[config.mk]
export PLATFORM = ihp-sg13g2
export DESIGN_NAME = status_flags_unit
export DESIGN_NICKNAME = d
export VERILOG_FILES = /design/src/rtl/status_flags_unit.sv
export SDC_FILE = /design/constraint.sdc
export NUM_CORES = 1
export LEC_CHECK = 0
export BUFFER_PORTS_ARGS = -buffer_cell sg13g2_buf_2
export CAP_MARGIN = 10
export CORE_MARGIN = 17
export CORE_UTILIZATION = 45
export DETAILED_ROUTE_END_ITERATION = 10
export GPL_TIMING_DRIVEN = 0
export PLACE_DENSITY = 0.69
export SLEW_MARGIN = 5
export SYNTH_ARGS = -nofsm -noshare
export SYNTH_HDL_FRONTEND = slang
export SYNTH_SLANG_ARGS = --single-unit
export TNS_END_PERCENT = 20
[constraint.sdc]
create_clock -name clk -period 3.4 [get_ports clk]
set_clock_uncertainty 0.15 [all_clocks]
set_input_delay 0.17 -clock clk [delete_from_list [all_inputs] [get_ports clk]]
set_output_delay 0.17 -clock clk [all_outputs]
set_load 0.01 [all_outputs]
[src/rtl/status_flags_unit.sv]
// NZCV status register with masked MSR writes and a LIFO shadow stack for exception save/restore.
// Optional `FLAG_BYPASS_EN`: N/Z/C/V expose the combinational next-state flags instead of the register.
module status_flags_unit #(
    parameter int STACK_DEPTH = 4,
    parameter int DEPTH_W     = 4
) (
    input  logic               clk,
    input  logic               rst_n,
    input  logic               Stall,
    input  logic               StatusUpdate,
    input  logic               N_In,
    input  logic               Z_In,
    input  logic               C_In,
    input  logic               V_In,
    input  logic               MsrWrite,
    input  logic [3:0]         MsrData,
    input  logic [3:0]         MsrMask,
    input  logic               Push,
    input  logic               Pop,
    output logic               N,
    output logic               Z,
    output logic               C,
    output logic               V,
    output logic [DEPTH_W-1:0] Depth,
    output logic               StackErr
);

    localparam int IDX_W = (STACK_DEPTH > 1) ? $clog2(STACK_DEPTH) : 1;
    localparam logic [DEPTH_W-1:0] FULL = DEPTH_W'(STACK_DEPTH);

    // Flags are kept packed as {V,N,C,Z}, the same order as MsrData/MsrMask.
    logic [3:0]         flags_q;
    logic [3:0]         flags_d;
    logic [DEPTH_W-1:0] depth_q;
    logic [DEPTH_W-1:0] depth_d;
    logic               err_q;
    logic               err_d;
    logic               do_push;
    logic [IDX_W-1:0]   push_idx;
    logic [IDX_W-1:0]   top_idx;
    logic [3:0]         stack [STACK_DEPTH];

    assign push_idx = IDX_W'(depth_q);
    assign top_idx  = IDX_W'(depth_q - DEPTH_W'(1));

    // Push saves the pre-update flags, so the flag update below still sees flags_q.
    always_comb begin
        flags_d = flags_q;
        depth_d = depth_q;
        err_d   = err_q;
        do_push = 1'b0;
        if (!Stall && !(Push && Pop)) begin
            if (Pop) begin
                if (depth_q != '0) begin
                    flags_d = stack[top_idx];
                    depth_d = depth_q - DEPTH_W'(1);
                end else begin
                    err_d = 1'b1;
                end
            end else begin
                if (Push) begin
                    if (depth_q < FULL) begin
                        do_push = 1'b1;
                        depth_d = depth_q + DEPTH_W'(1);
                    end else begin
                        err_d = 1'b1;
                    end
                end
                if (MsrWrite) begin
                    flags_d = (flags_q & ~MsrMask) | (MsrData & MsrMask);
                end else if (StatusUpdate) begin
                    flags_d = {V_In, N_In, C_In, Z_In};
                end
            end
        end
    end

    always_ff @(posedge clk) begin
        if (!rst_n) begin
            flags_q <= 4'b0000;
            depth_q <= '0;
            err_q   <= 1'b0;
        end else begin
            flags_q <= flags_d;
            depth_q <= depth_d;
            err_q   <= err_d;
        end
    end

    // Stack contents need no reset; Depth alone decides which entries are meaningful.
    always_ff @(posedge clk) begin
        if (rst_n && do_push) begin
            stack[push_idx] <= flags_q;
        end
    end

`ifdef FLAG_BYPASS_EN
    assign {V, N, C, Z} = rst_n ? flags_d : 4'b0000;
`else
    assign {V, N, C, Z} = flags_q;
`endif

    assign Depth    = depth_q;
    assign StackErr = err_q;

endmodule

======== Word-level counts from Yosys, hierarchy flattened ========
Memory sizes are Yosys's and may differ from the RTL's.
Cells that the tools add are included.
word-level totals
  bits in registers ....................... 9
  RAM bits ................................ 16
  output and inout port bits .............. 9
  logic and storage cells ................. 44
  memories kept ........................... 1
operators by class
  $add $sub $neg .......................... 2
  order comparisons ....................... 1
  eq/ne operators ......................... 3
  mux-type cells .......................... 18
  bitwise logic cells ..................... 4
  reduce and logical (&&, ||, !) cells .... 12
memories
  memory  words  bits a word  read ports  clocked after memory_dff  wr ports  RTL line  text
  stack   4      4            1           0                         1         41        logic [3:0] stack [STACK_DEPTH];
operators by type and width
  operator                                                                 number
  4-bit 2-to-1 mux                                                         8
  1-bit 2-to-1 mux                                                         10
  4-bit bitwise AND                                                        2
  4-bit AND reduction                                                      2
  4-bit by 1-bit adder with 4-bit output, second input constant            1
  4-bit by 3-bit < comparator with 1-bit output, second input constant     1
  2-bit inequality test, second input constant                             2
  4-bit NOT                                                                1
  4-bit OR                                                                 1
  2-bit nonzero test                                                       2
  4-bit nonzero test                                                       1
  4-bit by 1-bit subtractor with 4-bit output, second input constant       1
  1-bit logical AND                                                        3
  3-bit AND reduction                                                      1
  3-bit nonzero test                                                       1
  1-bit zero test                                                          2
  2-bit by 1-bit inequality test with 1-bit output, second input constant  1

======== Logic depth before layout (Yosys ltp) ========
Gate-level depths: netlist of the first run.
  depth in word-level cells ............... 8
  mapped depth ............................ 6

======== Worst setup path before layout of the first run ========
No wires, ideal clock.
  kind .................................... reg-to-reg
  from .................................... register depth_q[2] (netlist: Depth[2])
  to ...................................... memory stack[3][0]
  library setup time ...................... 0.122 ns
  arrival ................................. 0.943 ns
  slack ................................... 2.185 ns
  cell stages (with the launch flop) ...... 6
  path through ............................ dfrbpq_1 or2_2 nor4_2 and3_1 buf_2 mux2_1
between the ends
  word-level cells in the longest chain between the ends .. 8
ends and longest elaborated chain
  what                                           RTL line  text
  from (decl)                                    34        logic [DEPTH_W-1:0] depth_q;
  from (signal assigned)                         85        depth_q <= depth_d;
  4-bit by 3-bit < comparator with 1-bit output  62        if (depth_q < FULL) begin
  1-bit 2-to-1 mux                               62
  1-bit 2-to-1 mux                               61        if (Push) begin
  1-bit 2-to-1 mux                               53        if (Pop) begin
  1-bit 2-to-1 mux                               52        if (!Stall && !(Push && Pop)) begin
  1-bit logical AND                              92        if (rst_n && do_push) begin
  1-bit 2-to-1 mux                               92
  1-bit 2-to-1 mux (implied by the code)         93        stack[push_idx] <= flags_q;
  to (decl)                                      41
No other way between the ends.

======== Worst setup path in the final report of the first run ========
  from .................................... input port rst_n
  to ...................................... memory stack[1][2]
between the ends
  word-level cells in the longest chain between the ends .. 3
ends and longest elaborated chain
  what                                    RTL line  text
  from (decl)                             8         input logic rst_n,
  1-bit logical AND                       92
  1-bit 2-to-1 mux                        92
  1-bit 2-to-1 mux (implied by the code)  93
No other way between the ends.

==> results of run 1 <==
-- power by group through the flow --
| stage | registers (mW) | clock network [mW] | logic (mW) |
|---|---|---|---|
| floorplan | 0.435 | 0 | 0.0434 |
| global placement | 0.437 | 0 | 0.0624 |
| detailed placement | 0.438 | 0 | 0.0646 |
| CTS | 0.432 | 0.128 | 0.0659 |
| global route | 0.433 | 0.139 | 0.0731 |
| finish | 0.432 | 0.126 | 0.0661 |
-- kinds of logic after synthesis --
logic type | after synthesis | synth area share, %
xor+xnor | 1 | 0.581
simple gates | 51 | 18.4
flops | 25 | 49.0
other cells | 1 | 0.290
mux | 22 | 19.2
buf+inv | 13 | 3.49
compound gates | 19 | 9.00
-- what timing repair did --
item,4_1_cts,5_1_grt
hold buffers,1,0
endpoints found under the hold margin,1,0
setup buffers,0,0
resized for setup,0,0
-- cells in the mapped netlist, drive strengths merged, types with 4 or more instances --
cell    number
a21oi        4
a221oi       8
buf          7
dfrbpq      25
inv          6
mux2        18
mux4         4
nand2       11
nand2b       7
nand3        4
nor2        13
-- placed cells by master (no fill, tap or decap), types with 7 or more instances in the layout --
master    count
a221oi_1      8
buf_1         9
buf_2        27
dfrbpq_1     25
inv_1         9
mux2_1       17
nand2_1      11
nand2b_1      7
nor2_1       13
tiehi        25
-- through the flow --
step | hold slack [ps] | setup slack, ps | instances
final | 87.3 | 1890 | 194
after detailed placement | 126 | 2020 | 185
after floorplan | 106 | 2180 | 156
after CTS | 77.9 | 1930 | 194
after global routing | 77.9 | 1800 | 194
after global placement | 122 | 2020 | 181
-- critical path, delay by kind of cell --
kind	cells	cell delay (ps)
buf+inv	2	440
simple gates	3	610
mux	1	210
-- layout make-up --
type | instances | area [um2]
multi-input combinational | 93 | 1180
tie | 25 | 181
timing repair buffer | 30 | 272
clock buffer | 5 | 72.6
fill | 298 | 2280
clock inverter | 3 | 16.3
sequential | 25 | 1220
buffer | 7 | 54.4
inverter | 6 | 32.7
-- worst paths after layout --
check,from,end,slack [ps],cells after the start
min reg2reg,StackErr,StackErr,140,2
max,rst_n,stack[1][2],1890,6
min,Stall,Depth[3],90,3
max reg2reg,Depth[0],stack[1][2],1970,4
-- routing by layer --
layer	GRT usage [%]	vias to the layer above	routed length, um
Metal1	-	595	-
Metal2	13.1	528	2240
Metal3	8.50	21	2040
Metal4	0	0	95
Metal5	0	-	0
-- state kept, by name, indices dropped and copies added (netlist names) --
name / cells
stack: 16
Depth: 4
flags_q: 4
StackErr: 1
==> impl_metrics.tcl, run 1 <==
set metrics [dict create \
    path_cells "dlygate4sd3_1, buf_2, nand2b_1, nor4_2, nand3b_1, mux2_1" \
    drtIter0Drc 47 \
    clkPwrFrac_pct 20.2 \
    first_pass_iters 4 \
    num_antenna_cells 0 \
    start_kind "input port" \
    outcome "finished, final reports clean" \
    crit_fanout 5 \
    clock_latency_ps 190 \
    avgSynthCellArea_um2 18.9 \
    power.density_nw_per_um2 206 \
    drv_fanout 0 \
    yosys.area.top_type "dfrbpq_1" \
    power_frac_comb_pct 10.6 \
    stdcell_area_um2 3030 \
    synth-seq-area-share_pct 49.0 \
    die_area_um2 11800 \
    switching_power_mw 0.109 \
    setup_tns_ps 0 \
    p_sw_share_pct 17.5 \
    die_w_um 109 \
    grt_pass1_wl_um 7110 \
    core_area_um2 5310 \
    synth_area_leaders "dfrbpq_1, mux2_1, mux4_1" \
    p_int_mw 0.514 \
    h-tree-depth 2 \
    critPathCaptureType "register" \
    min_path_type "input port to register" \
    power_mw 0.624 \
    vias 1144 \
    seqPwrFrac_pct 69.2 \
    drc 0 \
    ys.flop_type "dfrbpq_1" \
    grt_max_degree 9 \
    cts_buffers 5 \
    via_per_inst 5.90 \
    placed_area_um2 2930 \
    cp_data_arrival_time_ps 1440 \
    finalNetCount 212 \
    antenna_found_initial 0 \
    path_clk_slew_ps 50 \
    setup_viol 0 \
    n_tap_cell 0 \
    wl_per_cell_um 22.6 \
    fin_util_pct 57.1 \
    vdd_drop_max_mv 1.16 \
    post-route-min-period_ps 1510 \
    cts-root-buf "buf_4" \
    worst_pin_slew_ps 332 \
    yosysWarnings 1 \
    areaGrowthSynthToFinish_pct 21.4 \
    start_util_pct 47.1 \
    hpwlAfterDp_um 3320 \
    leakage_nw 154 \
    synth_seq_cells 25 \
    fmax_ghz 0.664 \
    post-route-period-util_pct 44.3 \
    critPathSlowestCell "nand3b_1" \
    finalHoldViolCount 0 \
    grt_overflow 0 \
    track_usage_pct 5.25 \
    wirelength_um 4380 \
    maxCapViolations 0 \
    final_layout_size_suffix_gt1_share_pct 18.6 \
    synth_top_area_share_pct 49.0 \
    max_stage_delay_ps 350 \
    placementRows 19 \
    cts_sinks 25 \
    relSlewSlack_pct 86.8 \
    grt_setup_unrepaired "false" \
    grt_pass1_vias 1170 \
    gp_congestion 0.516 \
    die_height_um 109 \
    drv_slew 0 \
    synth.distinct_cells 27 \
    crit_type "input port to register" \
    required_ps 3330 \
    ios 28 \
    cts_tree "done" \
    antenna_left 0 \
    syn_inst 132 \
    clockBufferDepth 2 \
    portBuffers 25 \
    synth_area_um2 2500 \
]
Note: power is estimated with default switching activity, not from simulation.
==> run 2, diff against run 1 <==
ABC_AREA = 1   (was not set)
clock period = 1.6 ns   (was 3.4 ns; I/O delays follow)
==> run 2 against run 1 <==
Hold slack got worse by 74 ps; critical path type unchanged; largest cell class unchanged; critical endpoint is now stack[2][3]; combinational power grew 130%; total power increased by 110%.
==> impl_metrics.tcl, run 2 <==
set metrics [dict create \
    first_pass_iters 4 \
    crit_fanout 8 \
    start_util_pct 48.9 \
    synth_seq_cells 25 \
    nFillCells 285 \
    grt_pass1_wl_um 7020 \
    power.density_nw_per_um2 449 \
    crit_type "input port to register" \
    post-route-period-util_pct 87.2 \
    placementRows 18 \
    clock_latency_ps 190 \
    p_int_mw 1.09 \
    max_stage_delay_ps 340 \
    num_antenna_cells 0 \
    path_depth 6 \
    die_area_um2 11500 \
    drv_fanout 0 \
    cp_data_arrival_time_ps 1300 \
    cts_buffers 5 \
    grt_max_degree 9 \
    post-route-min-period_ps 1390 \
    drtIter0Drc 44 \
    yosys-top-cells-count "nand2_1, dfrbpq_1, o21ai_1, nor2_1, inv_1" \
    finalHoldViolCount 0 \
    critPathSlowestCell "dlygate4sd3_1" \
    n_tap_cell 0 \
    grt_pass1_vias 1220 \
    avgSynthCellArea_um2 14.6 \
    track_usage_pct 5.67 \
    antenna_found_initial 0 \
    via_per_inst 5.21 \
    portBuffers 27 \
    ios 28 \
    synth.most_common_cell "nand2_1" \
    path_cells "dlygate4sd3_1, buf_2, inv_1, nor4_2, nand2_2, o21ai_1" \
    cts_tree "done" \
    maxCapViolations 0 \
    switching_power_mw 0.245 \
    hpwlAfterDp_um 3420 \
    h-tree-depth 2 \
    yosysWarnings 1 \
    synth.distinct_cells 19 \
    power_frac_comb_pct 11.2 \
    path_delay_family "buffers and inverters" \
    clkPwrFrac_pct 19.2 \
    antenna_left 0 \
    power_mw 1.33 \
    synth_area_leaders "dfrbpq_1, nand2_1, o21ai_1" \
    start_kind "input port" \
    largest_reg_flops 16 \
    setup_viol 0 \
    setup_tns_ps 0 \
    mostFrequentLayoutCells "nand2_1, buf_2, dfrbpq_1, tiehi, o21ai_1" \
    final_common_cell "nand2_1" \
    worst_pin_slew_ps 295 \
    syn_inst 165 \
    path_clk_slew_ps 40 \
    outcome "finished, final reports clean" \
    vdd_drop_max_mv 3.41 \
    ys.flop_type "dfrbpq_1" \
    critPathCaptureType "register" \
    synth_top_area_share_pct 50.8 \
    areaGrowthSynthToFinish_pct 23.0 \
    hold_path_depth 5 \
    drc 0 \
    synth-seq-area-share_pct 50.8 \
    relSlewSlack_pct 88.2 \
    grt_overflow 0 \
    cts_sinks 25 \
    gp_congestion 0.524 \
    final_layout_size_suffix_gt1_share_pct 18.9 \
    seqPwrFrac_pct 69.6 \
    grt_setup_unrepaired "false" \
    drv_slew 0 \
    die_height_um 107 \
    yosys.area.top_type "dfrbpq_1" \
    cts-root-buf "buf_4" \
    p_sw_share_pct 18.4 \
    cts_setup_buffers 0 \
    clockBufferDepth 2 \
    wirelength_um 4360 \
    min_path_type "input port to register" \
    r2r_cells 5 \
    vias 1187 \
    required_ps 1500 \
    finalNetCount 246 \
    regMostFlops "stack" \
    leakage_nw 132 \
    core_area_um2 4930 \
    synth_area_um2 2410 \
    die_w_um 107 \
    fmax_ghz 0.717 \
    wl_per_cell_um 19.1 \
    path_buf_inv 3 \
]
==> run 2: per-stage QoR <==
| stage | setup slack [ps] | cells | util (%) | hold WS, ps | area, um2 |
|---|---|---|---|---|---|
| 3_3_place_gp | 312 | 216 | 57.4 | 128 | 2830 |
| 5_1_grt | 119 | 228 | 60.2 | 11.7 | 2970 |
| 6_report | 205 | 228 | 60.2 | 12.9 | 2970 |
| 4_1_cts | 211 | 228 | 60.2 | 9.28 | 2970 |
| 2_1_floorplan | 485 | 189 | - | 15.9 | 2590 |
| 3_5_place_dp | 144 | 218 | 57.7 | 133 | 2850 |
==> run 2: metal layers <==
metal | vias to the layer above | global-route usage [%] | routed length [um]
Metal2 | 505 | 12.5 | 2080
Metal5 | - | 0 | 0
Metal3 | 10 | 10.4 | 2240
Metal1 | 672 | - | -
Metal4 | 0 | 0 | 36
==> run 2: worst paths after layout <==
check / start / endpoint / slack (ps)
worst max-delay path: rst_n / stack[2][3] / 210
worst min-delay path: Z_In / flags_q[0] / 10
worst max register to register: Depth[2] / stack[2][3] / 270
worst min register to register: stack[0][1] / stack[0][1] / 140
==> run 2: layout make-up <==
type | instances | area (um2) | area share [%]
Clock inverter | 3 | 16.3 | 0.550
Timing Repair Buffer | 31 | 292 | 9.84
Sequential cell | 25 | 1220 | 41.3
Inverter | 16 | 99.8 | 3.36
Clock buffer | 5 | 72.6 | 2.44
Multi-Input combinational cell | 123 | 1080 | 36.4
Tie cell | 25 | 181 | 6.11
==> run 2: kinds of logic after synthesis <==
kind of cell,after synthesis,share of synthesized area [%]
AO/OA/AOI/OAI,48,19.1
XOR/XNOR,1,0.602
buffers and inverters,16,4.14
flip-flops,25,50.8
other,1,0.301
AND/OR/NAND/NOR,74,25.1
==> run 2: tightest hold or removal path: cells and delay by family <==
kind	cells	cell delay (ps)
AO/OA/AOI/OAI	1	50
buffers and inverters	1	50
AND/OR/NAND/NOR	3	100
==> run 2: power groups by stage <==
stage / logic (mW) / clock network (mW) / registers, mW
6_report: 0.149 / 0.256 / 0.929
5_1_grt: 0.170 / 0.297 / 0.932
4_1_cts: 0.150 / 0.270 / 0.929
3_5_place_dp: 0.146 / 0 / 0.941
3_3_place_gp: 0.141 / 0 / 0.940
2_1_floorplan: 0.0888 / 0 / 0.939
==> run 2: timing repair <==
action | CTS | global route
resized for setup | 0 | 0
hold buffers | 2 | 0
endpoints found under the hold margin | 7 | 0
==> run 3, diff against run 2 <==
PLACE_DENSITY = not set   (was 0.69)
PLACE_DENSITY_LB_ADDON = 0.08   (was not set)
==> run 3 against run 2 <==
Non-clock buffer count is the same; setup slack gained 26 ps; sequential share of layout area is the same; die area is the same; critical path depth is the same; register-to-register slack is essentially flat; first-iteration DRC count grew 110%; critical endpoint is now stack[1][2].
==> impl_metrics.tcl, run 3 (synthesis gave the netlist of run 2 again) <==
set metrics [dict create \
    worst_pin_slew_ps 294 \
    hp-start "Z_In" \
    grt_setup_unrepaired "false" \
    place_ws_ps 184 \
    hpwlAfterDp_um 3680 \
    min_path_type "input port to register" \
    drv_fanout 0 \
    regToRegSetupSlack_ps 280 \
    outcome "finished, final reports clean" \
    cp_data_arrival_time_ps 1280 \
    cts-root-buf "buf_4" \
    fmax_ghz 0.731 \
    antenna_left 0 \
    power.density_nw_per_um2 452 \
    relSlewSlack_pct 88.3 \
    start_util_pct 48.9 \
    h-tree-depth 2 \
    crit_type "input port to register" \
    num_antenna_cells 0 \
    hold_ws_ps 25.1 \
    track_usage_pct 5.93 \
    setup_viol 0 \
    wl_per_cell_um 20.4 \
    path_delay_family "buffers and inverters" \
    critPathSlowestCell "dlygate4sd3_1" \
    cts_tree "done" \
    areaGrowthSynthToFinish_pct 23.0 \
    crit_start "rst_n" \
    final_common_cell "nand2_1" \
    drc 0 \
    die_height_um 107 \
    ios 28 \
    r2r-start "Depth[2]" \
    setup_ws_ps 232 \
    metal2_length_um 2490 \
    drv_slew 0 \
    grt_pass1_wl_um 7300 \
    grt_max_degree 9 \
    cts_buffers 5 \
    first_pass_iters 6 \
    path_buf_inv 3 \
    clockBufferDepth 2 \
    die_area_um2 11500 \
    wl_metal3_um 1950 \
    wl_metal4_um 202 \
    maxCapViolations 0 \
    via_per_inst 5.60 \
    start_kind "input port" \
    setup_tns_ps 0 \
    ctsHoldBuffers 2 \
    required_ps 1510 \
    mostFrequentLayoutCells "nand2_1, buf_2, dfrbpq_1, tiehi, o21ai_1" \
    power_mw 1.34 \
    vdd_drop_max_mv 7.42 \
    portBuffers 27 \
    critPathCaptureType "register" \
    cts_setup_buffers 0 \
    wirelength_um 4640 \
    leakage_nw 131 \
    path_clk_slew_ps 50 \
    antenna_found_initial 0 \
    gp_congestion 0.554 \
    finalNetCount 246 \
    largest_reg_flops 16 \
    post-route-period-util_pct 85.5 \
    grt_overflow 0 \
    max_stage_delay_ps 340 \
    clock_latency_ps 200 \
    post-route-min-period_ps 1370 \
    core_area_um2 4930 \
    path_cells "dlygate4sd3_1, buf_2, inv_1, nor4_2, nand2_2, o21ai_1" \
    crit_fanout 8 \
    final_layout_size_suffix_gt1_share_pct 18.9 \
    grt_pass1_vias 1214 \
    cts-resized-gates 0 \
    drtIter0Drc 91 \
    placementRows 18 \
    regMostFlops "stack" \
    finalHoldViolCount 0 \
    n_tap_cell 0 \
    vias 1276 \
    cts_sinks 25 \
    die_w_um 107 \
    fin_util_pct 60.2 \
]
## run 3: final cells by class
cell class              instances  area (um2)
clock buffers                   5        72.6
fillers                       289        1960
inverters                      16        99.8
flip-flops and latches         25        1220
clock inverters                 3        16.3
repair buffers                 31         292
tie cells                      25         181
multi-input cells             123        1080
## run 3: report_power, final
| part | switching, mW | total (mW) | internal (mW) |
|---|---|---|---|
| logic | 0.0920 | 0.152 | 0.0601 |
| registers | 0.0218 | 0.929 | 0.907 |
| clock network | 0.138 | 0.259 | 0.121 |
| total | 0.252 | 1.34 | 1.09 |
## run 3: layer usage
metal | track usage [%] | up-vias | share of wire, %
Metal5 | 0 | - | 0
Metal4 | 0.213 | 0 | 4.4
Metal3 | 9.15 | 43 | 42
Metal2 | 15.1 | 557 | 54
Metal1 | - | 676 | -
## run 3: worst min-delay path: stages
cell and delay, ps:
buf_2 50, a21oi_1 60, nand2_1 40, nor2_1 40
nor2_1 40
## run 3: final timing paths
check             depth (start not counted)     endpoint
setup / recovery                          6  stack[1][2]
hold / removal                            5   flags_q[0]
setup reg to reg                          5  stack[1][2]
hold reg to reg                           2     StackErr
## run 3: stage by stage
| step | cell area [um2] | std cells |
|---|---|---|
| after floorplan | 2590 | 189 |
| after global placement | 2830 | 216 |
| after detailed placement | 2850 | 218 |
| after CTS | 2970 | 228 |
| after global routing | 2970 | 228 |
| final | 2970 | 228 |
